<file path="src/rtl/parser_pkg.sv">
// Shared types and constants for the parser rule configuration path.
// PARSER_CFG_READBACK_EN enables the rule readback window.
package parser_pkg;

    localparam int LAYER_NUM  = 4;
    localparam int RULE_NUM   = 8;
    localparam int CFG_ADDR_W = 8;
    localparam int CFG_DATA_W = 32;
    localparam int RULE_WORDS = 8;
    localparam int RULE_W     = 231;
    localparam int LAYER_W    = $clog2(LAYER_NUM);
    localparam int IDX_W      = $clog2(RULE_NUM);
    localparam int SLOT_W     = LAYER_W + IDX_W;

    localparam logic [CFG_ADDR_W-1:0] ADDR_CMD     = 8'h10;
    localparam logic [CFG_ADDR_W-1:0] ADDR_STATUS  = 8'h11;
    localparam logic [CFG_ADDR_W-1:0] ADDR_CNT     = 8'h12;
    localparam logic [CFG_ADDR_W-1:0] ADDR_ERR_CLR = 8'h13;
    localparam logic [CFG_ADDR_W-1:0] ADDR_RB_BASE = 8'h20;

    localparam logic [SLOT_W-1:0] SWEEP_LAST = SLOT_W'(LAYER_NUM * RULE_NUM - 1);

    typedef struct packed {
        logic              typeRule_valid;
        logic [RULE_W-2:0] body;
    } type_rule_t;

    typedef struct packed {
        logic [LAYER_W-1:0] layer;
        logic [IDX_W-1:0]   idx;
        logic               commit;
        logic               clear_all;
    } cfg_cmd_t;

    typedef enum logic [1:0] {
        IDLE,
        WRITE,
        SWEEP
    } cfg_state_e;

endpackage

</file>
<file path="src/rtl/parser_rule_cfg_ctrl.sv">
// Host register file and sequencer loading rules into the parser tables.
// PARSER_CFG_READBACK_EN adds RO copies of the last written rule at 0x20-0x27.
module parser_rule_cfg_ctrl
    import parser_pkg::*;
(
    input  logic                  i_clk,
    input  logic                  i_rst,
    input  logic                  i_cfg_valid,
    input  logic                  i_cfg_wr,
    input  logic [CFG_ADDR_W-1:0] i_cfg_addr,
    input  logic [CFG_DATA_W-1:0] i_cfg_wdata,
    output logic                  o_cfg_rvalid,
    output logic [CFG_DATA_W-1:0] o_cfg_rdata,
    output logic                  o_rule_wr_valid,
    input  logic                  i_rule_wr_ready,
    output logic [LAYER_W-1:0]    o_rule_wr_layer,
    output logic [IDX_W-1:0]      o_rule_wr_idx,
    output type_rule_t            o_rule_wr_data,
    output logic                  o_busy
);

    typedef logic [RULE_WORDS-1:0][CFG_DATA_W-1:0] words_t;

    cfg_state_e            state_q, state_d;
    words_t                shadow_q, shadow_d;
    logic [LAYER_W-1:0]    layer_q, layer_d;
    logic [IDX_W-1:0]      idx_q, idx_d;
    logic [15:0]           cnt_q, cnt_d;
    logic                  err_busy_q, err_busy_d;
    logic                  err_addr_q, err_addr_d;
    logic                  err_cmd_q, err_cmd_d;
    logic                  rvalid_q, rvalid_d;
    logic [CFG_DATA_W-1:0] rdata_q, rdata_d;
`ifdef PARSER_CFG_READBACK_EN
    words_t                rb_q, rb_d;
`endif

    logic       busy;
    logic       accept;
    logic       is_shadow;
    logic       is_rb;
    logic       mapped;
    cfg_cmd_t   cmd;
    logic [RULE_W-1:0] rule_img;

    assign busy      = (state_q != IDLE);
    assign accept    = busy & i_rule_wr_ready;
    assign is_shadow = (i_cfg_addr[CFG_ADDR_W-1:3] == '0);
    assign cmd       = {i_cfg_wdata[1:0], i_cfg_wdata[4:2],
                        i_cfg_wdata[8], i_cfg_wdata[9]};
    assign rule_img  = (state_q == WRITE) ? shadow_q[RULE_W-1:0] : '0;

`ifdef PARSER_CFG_READBACK_EN
    assign is_rb = (i_cfg_addr[CFG_ADDR_W-1:3] == ADDR_RB_BASE[CFG_ADDR_W-1:3]);
`else
    assign is_rb = 1'b0;
`endif

    assign mapped = is_shadow | is_rb
                  | (i_cfg_addr[CFG_ADDR_W-1:2] == ADDR_CMD[CFG_ADDR_W-1:2]);

    always_comb begin
        state_d    = state_q;
        shadow_d   = shadow_q;
        layer_d    = layer_q;
        idx_d      = idx_q;
        cnt_d      = cnt_q;
        err_busy_d = err_busy_q;
        err_addr_d = err_addr_q;
        err_cmd_d  = err_cmd_q;
        rvalid_d   = 1'b0;
        rdata_d    = '0;
`ifdef PARSER_CFG_READBACK_EN
        rb_d       = rb_q;
        if (accept)
            rb_d = words_t'(rule_img);
`endif

        unique case (state_q)
            WRITE: begin
                if (i_rule_wr_ready) begin
                    state_d = IDLE;
                    cnt_d   = cnt_q + 16'd1;
                end
            end
            SWEEP: begin
                if (i_rule_wr_ready) begin
                    {layer_d, idx_d} = {layer_q, idx_q} + SLOT_W'(1);
                    if ({layer_q, idx_q} == SWEEP_LAST)
                        state_d = IDLE;
                end
            end
            default: ;
        endcase

        if (i_cfg_valid) begin
            if (!mapped)
                err_addr_d = 1'b1;
            if (!i_cfg_wr) begin
                rvalid_d = 1'b1;
                if (is_shadow)
                    rdata_d = shadow_q[i_cfg_addr[2:0]];
                else if (i_cfg_addr == ADDR_STATUS)
                    rdata_d = {28'd0, err_cmd_q, err_addr_q, err_busy_q, busy};
                else if (i_cfg_addr == ADDR_CNT)
                    rdata_d = {16'd0, cnt_q};
`ifdef PARSER_CFG_READBACK_EN
                else if (is_rb)
                    rdata_d = rb_q[i_cfg_addr[2:0]];
`endif
            end else if (busy && (is_shadow || i_cfg_addr == ADDR_CMD)) begin
                // shadow stays frozen while a write is in flight
                err_busy_d = 1'b1;
            end else if (is_shadow) begin
                shadow_d[i_cfg_addr[2:0]] = i_cfg_wdata;
            end else if (i_cfg_addr == ADDR_CMD) begin
                if (cmd.commit == cmd.clear_all) begin
                    err_cmd_d = 1'b1;
                end else if (cmd.commit) begin
                    state_d = WRITE;
                    layer_d = cmd.layer;
                    idx_d   = cmd.idx;
                end else begin
                    state_d = SWEEP;
                    layer_d = '0;
                    idx_d   = '0;
                end
            end else if (i_cfg_addr == ADDR_ERR_CLR) begin
                if (i_cfg_wdata[1]) err_busy_d = 1'b0;
                if (i_cfg_wdata[2]) err_addr_d = 1'b0;
                if (i_cfg_wdata[3]) err_cmd_d  = 1'b0;
            end
        end
    end

    always_ff @(posedge i_clk) begin
        if (i_rst) begin
            state_q    <= IDLE;
            shadow_q   <= '0;
            layer_q    <= '0;
            idx_q      <= '0;
            cnt_q      <= '0;
            err_busy_q <= 1'b0;
            err_addr_q <= 1'b0;
            err_cmd_q  <= 1'b0;
            rvalid_q   <= 1'b0;
            rdata_q    <= '0;
`ifdef PARSER_CFG_READBACK_EN
            rb_q       <= '0;
`endif
        end else begin
            state_q    <= state_d;
            shadow_q   <= shadow_d;
            layer_q    <= layer_d;
            idx_q      <= idx_d;
            cnt_q      <= cnt_d;
            err_busy_q <= err_busy_d;
            err_addr_q <= err_addr_d;
            err_cmd_q  <= err_cmd_d;
            rvalid_q   <= rvalid_d;
            rdata_q    <= rdata_d;
`ifdef PARSER_CFG_READBACK_EN
            rb_q       <= rb_d;
`endif
        end
    end

    assign o_cfg_rvalid    = rvalid_q;
    assign o_cfg_rdata     = rdata_q;
    assign o_rule_wr_valid = busy;
    assign o_busy          = busy;
    assign o_rule_wr_layer = layer_q;
    assign o_rule_wr_idx   = idx_q;
    assign o_rule_wr_data  = rule_img;

endmodule
</file>
<file path="config.mk">
export PLATFORM = ihp-sg13g2
export DESIGN_NAME = parser_rule_cfg_ctrl
export DESIGN_NICKNAME = d
export VERILOG_FILES = /design/src/rtl/parser_pkg.sv /design/src/rtl/parser_rule_cfg_ctrl.sv
export SDC_FILE = /design/constraint.sdc
export NUM_CORES = 1
export LEC_CHECK = 0
export ABC_CLOCK_PERIOD_IN_PS = 1500
export BUFFER_PORTS_ARGS = -buffer_cell sg13g2_buf_2
export CAP_MARGIN = 5
export CELL_PAD_IN_SITES_DETAIL_PLACEMENT = 1
export CELL_PAD_IN_SITES_GLOBAL_PLACEMENT = 2
export CORE_AREA = 30 30 320 323
export CTS_CLUSTER_SIZE = 6
export DETAILED_ROUTE_END_ITERATION = 16
export DIE_AREA = 0 0 350 353
export GPL_ROUTABILITY_DRIVEN = 1
export PLACE_DENSITY = 0.91
export SYNTH_ARGS = -nofsm -noshare
export SYNTH_HDL_FRONTEND = slang
export SYNTH_SLANG_ARGS = --single-unit
</file>
<file path="constraint.sdc">
create_clock -name i_clk -period 1.5 [get_ports i_clk]
set_input_delay 0 -clock i_clk [delete_from_list [all_inputs] [get_ports i_clk]]
set_output_delay 0 -clock i_clk [all_outputs]
set_load 0.01 [all_outputs]
</file>
==> flow_summary.json, run 1 <==
{
  "syn_to_final_growth_pct": 27.6,
  "nFillCells": 5801,
  "synth-seq-area-share": 0.488,
  "ys_ff_latch": 315,
  "synth.largest_area_cell": "dfrbpq_1",
  "tap-cell-count": 0,
  "synthCells": 1918,
  "path_cells": "dlygate4sd3_1 -> buf_2 -> or4_1 -> or4_1 -> nor2_2 -> buf_2 -> buf_2 -> nand2_1 -> a21oi_1",
  "crit_arrival_ns": 1.62,
  "crit_path_start_kind": "primary input",
  "fin_ws_ns": 0.0266,
  "antenna_found_initial": 0,
  "drive_gt1_frac": 0.208,
  "synth_top_area_share": 0.488,
  "synth_compound_area_frac": 0.112,
  "cp_max_fo": 6,
  "grt_pass1_vias": 16400,
  "numPortBuffers": 315,
  "gp_congestion": 0.575,
  "path_common_cell": "buf_2",
  "yosysMostFrequentCell": "nand2_1",
  "leakage_nw": 2730,
  "syn_avg_cell_area_um2": 16.5,
  "status": "complete, no violations",
  "irDropWorstVdd_uv": 13500,
  "synth_comb_area_leader": "simple AND/OR/NAND/NOR gates",
  "drt-total-wl_um": 97200,
  "synthSimpleGateAreaFrac": 0.243,
  "slew_headroom": 0.849,
  "crit_buf_inv": 4,
  "synth_warnings": 1,
  "cts_buffer_depth": 3,
  "path_class": "primary input to flop",
  "path_delay_family": "simple AND/OR/NAND/NOR gates",
  "dieArea_mm2": 0.124,
  "clk_pin_slew_worst_paths_ns": 0.02,
  "nets": 2742,
  "drv_fanout": 0,
  "worst_slew_pin_slew_ns": 0.379,
  "wire_per_inst_um": 36.0,
  "slowest_stage": "dlygate4sd3_1",
  "overflow": 0,
  "preCtsSetupSlack_ns": 0.0122,
  "power_density_mw_per_mm2": 530,
  "muxShareOfSynthArea": 0.0605,
  "antennaDiodeCount": 0,
  "required_ns": 1.65,
  "max_freq_ghz": 0.679,
  "worstSetupEndpointType": "flop",
  "grt_use_total": 0.0997,
  "wl_metal4_um": 1470,
  "vias": 15300,
  "viasPerCell": 5.67,
  "ioPinCount": 316,
  "holdWs_ns": 0.0542,
  "finalSetupViolations": 0,
  "grt_pass1_wl_um": 138000,
  "cts_root_buf": "buf_16",
  "wl_metal2_um": 46000,
  "clock_skew_ns": 0.00887,
  "drt_iter0_markers": 786,
  "synth_area_mm2": 0.0316,
  "metal3_length_um": 49600,
  "synth_top_flop_cell": "dfrbpq_1",
  "fin_crit_sh": 0.982,
  "dpl.hpwl_um": 78800,
  "drcViolationCount": 0,
  "start_util": 0.375,
  "cts_tree": "built",
  "max_stage_delay_ns": 0.36,
  "clock-sinks": 315,
  "die_x_um": 350,
  "worstHoldPathType": "primary input to flop",
  "min_period_ns": 1.47,
  "grt_start_max_net_pins": 10,
  "synth_area_leaders": "dfrbpq_1 49%, nand2_1 11%, a21oi_1 7.9%, and2_1 6.9%, mux4_1 5.3%",
  "first_pass_iters": 5,
  "worstSkewPairLatency_ns": 0.29,
  "numCtsBuffers": 62,
  "hold_violations": 0,
  "die_h_um": 353,
  "synth-xor-area-share": 0.0101,
  "drv_slew": 0,
  "max_cap_violations": 0,
  "htreeDepth": 3,
  "rows": 77,
  "core_area_mm2": 0.0842,
  "synthTopCellsByCount": "499 x nand2_1, 315 x dfrbpq_1, 275 x a21oi_1",
  "postRouteAntennaNets": 0,
  "ys_types": 38
}
-- layout make-up --
type,instances,area (µm²),share of cell area
Multi-Input combinational cell,1374,13500,0.333
Inverter,5,27.2,0.000674
Clock buffer,66,2970,0.0736
Sequential cell,315,15400,0.382
Timing Repair Buffer,624,6200,0.154
Tie cell,315,2290,0.0566
-- per-stage QoR --
step	instance area, µm²	setup TNS, ns	power (mW)	utilization	std cells
after floorplan	33900	0	12.0	-	2232
after global placement	36700	0	12.2	0.435	2589
after detailed placement	36700	0	12.2	0.435	2589
after CTS	40200	0	21.4	0.478	2692
after global routing	40400	-0.0143	21.8	0.479	2699
final	40400	0	21.4	0.479	2699
-- cells in the final DEF, fill, tap and decap left out, types with 2 or more instances in the layout --
| master | n |
|---|---|
| a21oi_2 | 16 |
| nand2_1 | 498 |
| nor2b_1 | 24 |
| buf_1 | 167 |
| nor4_1 | 4 |
| nand2_2 | 41 |
| or2_1 | 6 |
| a21oi_1 | 275 |
| buf_16 | 65 |
| and2_1 | 239 |
| nor2_2 | 7 |
| nor2b_2 | 4 |
| mux2_1 | 13 |
| buf_2 | 361 |
| nand2b_1 | 28 |
| buf_8 | 29 |
| buf_4 | 31 |
| xor2_1 | 15 |
| nor4_2 | 4 |
| xnor2_1 | 7 |
| a221oi_1 | 21 |
| nor2_1 | 39 |
| inv_1 | 5 |
| nand4_1 | 10 |
| o21ai_1 | 44 |
| nor3_1 | 4 |
| nand3b_1 | 3 |
| dlygate4sd3_1 | 37 |
| mux4_1 | 44 |
| dfrbpq_1 | 315 |
| tiehi | 315 |
| a21o_1 | 2 |
| or4_1 | 3 |
| nand3_1 | 11 |
| a22oi_1 | 7 |
-- power breakdown --
group	switching [mW]	total [mW]	internal (mW)
clock	2.90	9.23	6.33
combinational	0.471	0.767	0.296
sequential	0.00410	11.4	11.4
-- layer usage --
layer,share of wire,track usage
Metal2,0.47,0.216
Metal3,0.51,0.185
Metal4,0.015,0.000810
Metal5,0.00046,0
-- logic make-up after synthesis --
kind of cell	Yosys count
flip-flops	315
buffers and inverters	228
AO/OA/AOI/OAI	365
AND/OR/NAND/NOR	930
other	1
XOR/XNOR	22
multiplexers	57
-- path summary, 6_finish.rpt --
path / from / end / slack [ns] / cells after the start
min reg2reg: shadow_q[235]$_SDFFE_PP0P_ / shadow_q[235]$_SDFFE_PP0P_ / 0.30 / 2
max reg2reg: state_q[1]$_SDFF_PP0_ / shadow_q[46]$_SDFFE_PP0P_ / 0.08 / 7
min: i_rst / shadow_q[136]$_SDFFE_PP0P_ / 0.05 / 3
max: i_cfg_addr[3] / shadow_q[70]$_SDFFE_PP0P_ / 0.03 / 9
-- registers in the layout, indices dropped and copies added (netlist names) --
name / flops
o_rule_wr_layer: 2
err_addr_q: 1
o_cfg_rvalid: 1
state_q: 2
err_busy_q: 1
cnt_q: 16
o_cfg_rdata: 32
o_rule_wr_idx: 3
shadow_q: 256
err_cmd_q: 1
-- worst min-delay path, cell delays in order --
cell     delay, ns
buf_2         0.13
buf_1         0.13
a21oi_1       0.04
-- what timing repair did --
item                       4_1_cts  5_1_grt
pin swaps                        0        3
hold buffers                    37        0
resized for setup                5       18
setup endpoints to repair       27      147
hold endpoints to repair       218        0
setup buffers                    0        6
No activity file was read; power rests on OpenSTA's default activity.
==> run 2, diff against run 1 <==
Settings changed: CORE_AREA 30 30 320 323 to 20 20 310 313, DIE_AREA 0 0 350 353 to 0 0 330 333.
==> run 2 against run 1 <==
Combinational power hardly changed; routed wire length shrank 1.7%; core utilization is 0.67 points higher; sequential cell count unchanged; final cell count fell by 0.15%; worst setup slack got worse by 0.0091 ns; die area decreased by 11%; cell area barely moved; sequential power barely moved; clock skew decreased by 0.0012 ns.
==> flow_summary.json, run 2 (synthesized netlist as in run 1, its figures left out) <==
{
  "irDropWorstVdd_uv": 11300,
  "viasPerCell": 5.81,
  "finalSetupTns_ns": 0,
  "hold_violations": 0,
  "power_density_mw_per_mm2": 531,
  "vias": 15600,
  "place_area_mm2": 0.0367,
  "dieArea_mm2": 0.110,
  "max_cap_violations": 0,
  "die_h_um": 333,
  "first_pass_iters": 6,
  "layout_common_cells": "498 x nand2_1, 371 x buf_2, 315 x dfrbpq_1, 315 x tiehi, 275 x a21oi_1",
  "ioPinCount": 316,
  "holdWs_ns": 0.0760,
  "max_freq_ghz": 0.675,
  "crit_arrival_ns": 1.64,
  "core_area_mm2": 0.0832,
  "drt_iter0_markers": 666,
  "place_inst": 2585,
  "grt_start_max_net_pins": 9,
  "required_ns": 1.65,
  "antennaDiodeCount": 0,
  "die_x_um": 330,
  "fin_area_mm2": 0.0404,
  "overflow": 0,
  "clock-sinks": 315,
  "antenna_found_initial": 0,
  "grt_use_total": 0.110,
  "worstSetupEndpointType": "flop",
  "worst_slew_pin_slew_ns": 0.358,
  "syn_to_final_growth_pct": 27.7,
  "dpl.hpwl_um": 76300,
  "worstSkewPairLatency_ns": 0.29,
  "grt_pass1_wl_um": 137000,
  "drv_fanout": 0,
  "cts_tree": "built",
  "tap-cell-count": 0,
  "finalSetupViolations": 0,
  "htreeDepth": 3,
  "fin_crit_sh": 0.988,
  "min_period_ns": 1.48,
  "wire_per_inst_um": 35.4,
  "clock_skew_ns": 0.00770,
  "crit_path_start_kind": "primary input",
  "nets": 2738,
  "fin_cells": 2695,
  "largest_register_ffs": 256,
  "numCtsBuffers": 62,
  "cp_max_fo": 8,
  "cts_buffer_depth": 3,
  "leakage_nw": 2650,
  "drcViolationCount": 0,
  "worstHoldPathType": "primary input to flop",
  "start_util": 0.380,
  "power_mw": 21.4,
  "top_register": "shadow_q",
  "drive_gt1_frac": 0.213,
  "numPortBuffers": 315,
  "postRouteAntennaNets": 0,
  "cts_root_buf": "buf_16",
  "grt_pass1_vias": 16400,
  "path_class": "primary input to flop",
  "status": "complete, no violations",
  "final_common_cell": "nand2_1",
  "nFillCells": 5748,
  "drv_slew": 0,
  "rows": 76,
  "clk_pin_slew_worst_paths_ns": 0.02,
  "gp_congestion": 0.552,
  "slew_headroom": 0.857,
  "drt-total-wl_um": 95500
}
==> run 2: cell count changes in the layout (fill, tap and decap cells not counted), sizes merged <==
| cell | change |
|---|---|
| buf | -4 |
==> run 2: final timing paths <==
path                                   start                         end  slack (ns)  cells past startpoint
setup / recovery               i_cfg_addr[0]  shadow_q[179]$_SDFFE_PP0P_        0.02                     12
hold / removal                 i_cfg_addr[1]   o_cfg_rdata[2]$_SDFF_PP0_        0.08                      4
setup reg to reg       state_q[0]$_SDFF_PP0_  shadow_q[179]$_SDFFE_PP0P_        0.05                      9
hold reg to reg   shadow_q[232]$_SDFFE_PP0P_  shadow_q[232]$_SDFFE_PP0P_        0.29                      2
==> run 2: where the power goes <==
| group | total [mW] | internal, mW | switching (mW) |
|---|---|---|---|
| sequential | 11.4 | 11.4 | 0.00363 |
| clock | 9.28 | 6.33 | 2.95 |
| combinational | 0.769 | 0.293 | 0.476 |
==> run 2: per-stage QoR <==
| step | worst slack, ns | utilization |
|---|---|---|
| 3_5_place_dp | 0.0220 | 0.441 |
| 5_1_grt | -0.0125 | 0.486 |
| 2_1_floorplan | 0.233 | - |
| 4_1_cts | 0.00190 | 0.484 |
| 6_report | 0.0176 | 0.486 |
| 3_3_place_gp | 0.0824 | 0.441 |
==> run 2: what timing repair did <==
| action | CTS | global route |
|---|---|---|
| hold buffers | 37 | 0 |
| endpoints found under the hold margin | 225 | 0 |
| setup endpoints to repair | 3 | 258 |
| resized for setup | 2 | 20 |
| setup buffers | 0 | 7 |
| pin swaps | 0 | 3 |
==> run 2: routing by layer <==
layer | up-vias | global-route usage | wire length [µm]
Metal1 | 7822 | - | -
Metal2 | 7474 | 0.274 | 51200
Metal3 | 345 | 0.175 | 41900
Metal4 | 6 | 0.00122 | 2380
Metal5 | - | 0 | 38
==> run 2: final cells by class <==
class                   instances  area [µm²]  share of cell area
flip-flops and latches        315       15400               0.382
clock buffers                  66        2970              0.0736
multi-input cells            1374       13500               0.333
tie cells                     315        2290              0.0566
repair buffers                620        6230               0.154
inverters                       5        27.2            0.000674
==> run 2: worst max-delay path, cell delays in order <==
cell,delay [ns]
dlygate4sd3_1,0.38
buf_4,0.13
buf_4,0.13
nand2b_1,0.08
or4_1,0.22
buf_4,0.11
buf_1,0.08
or2_1,0.15
buf_4,0.13
buf_1,0.11
nand2_1,0.06
a21oi_1,0.05
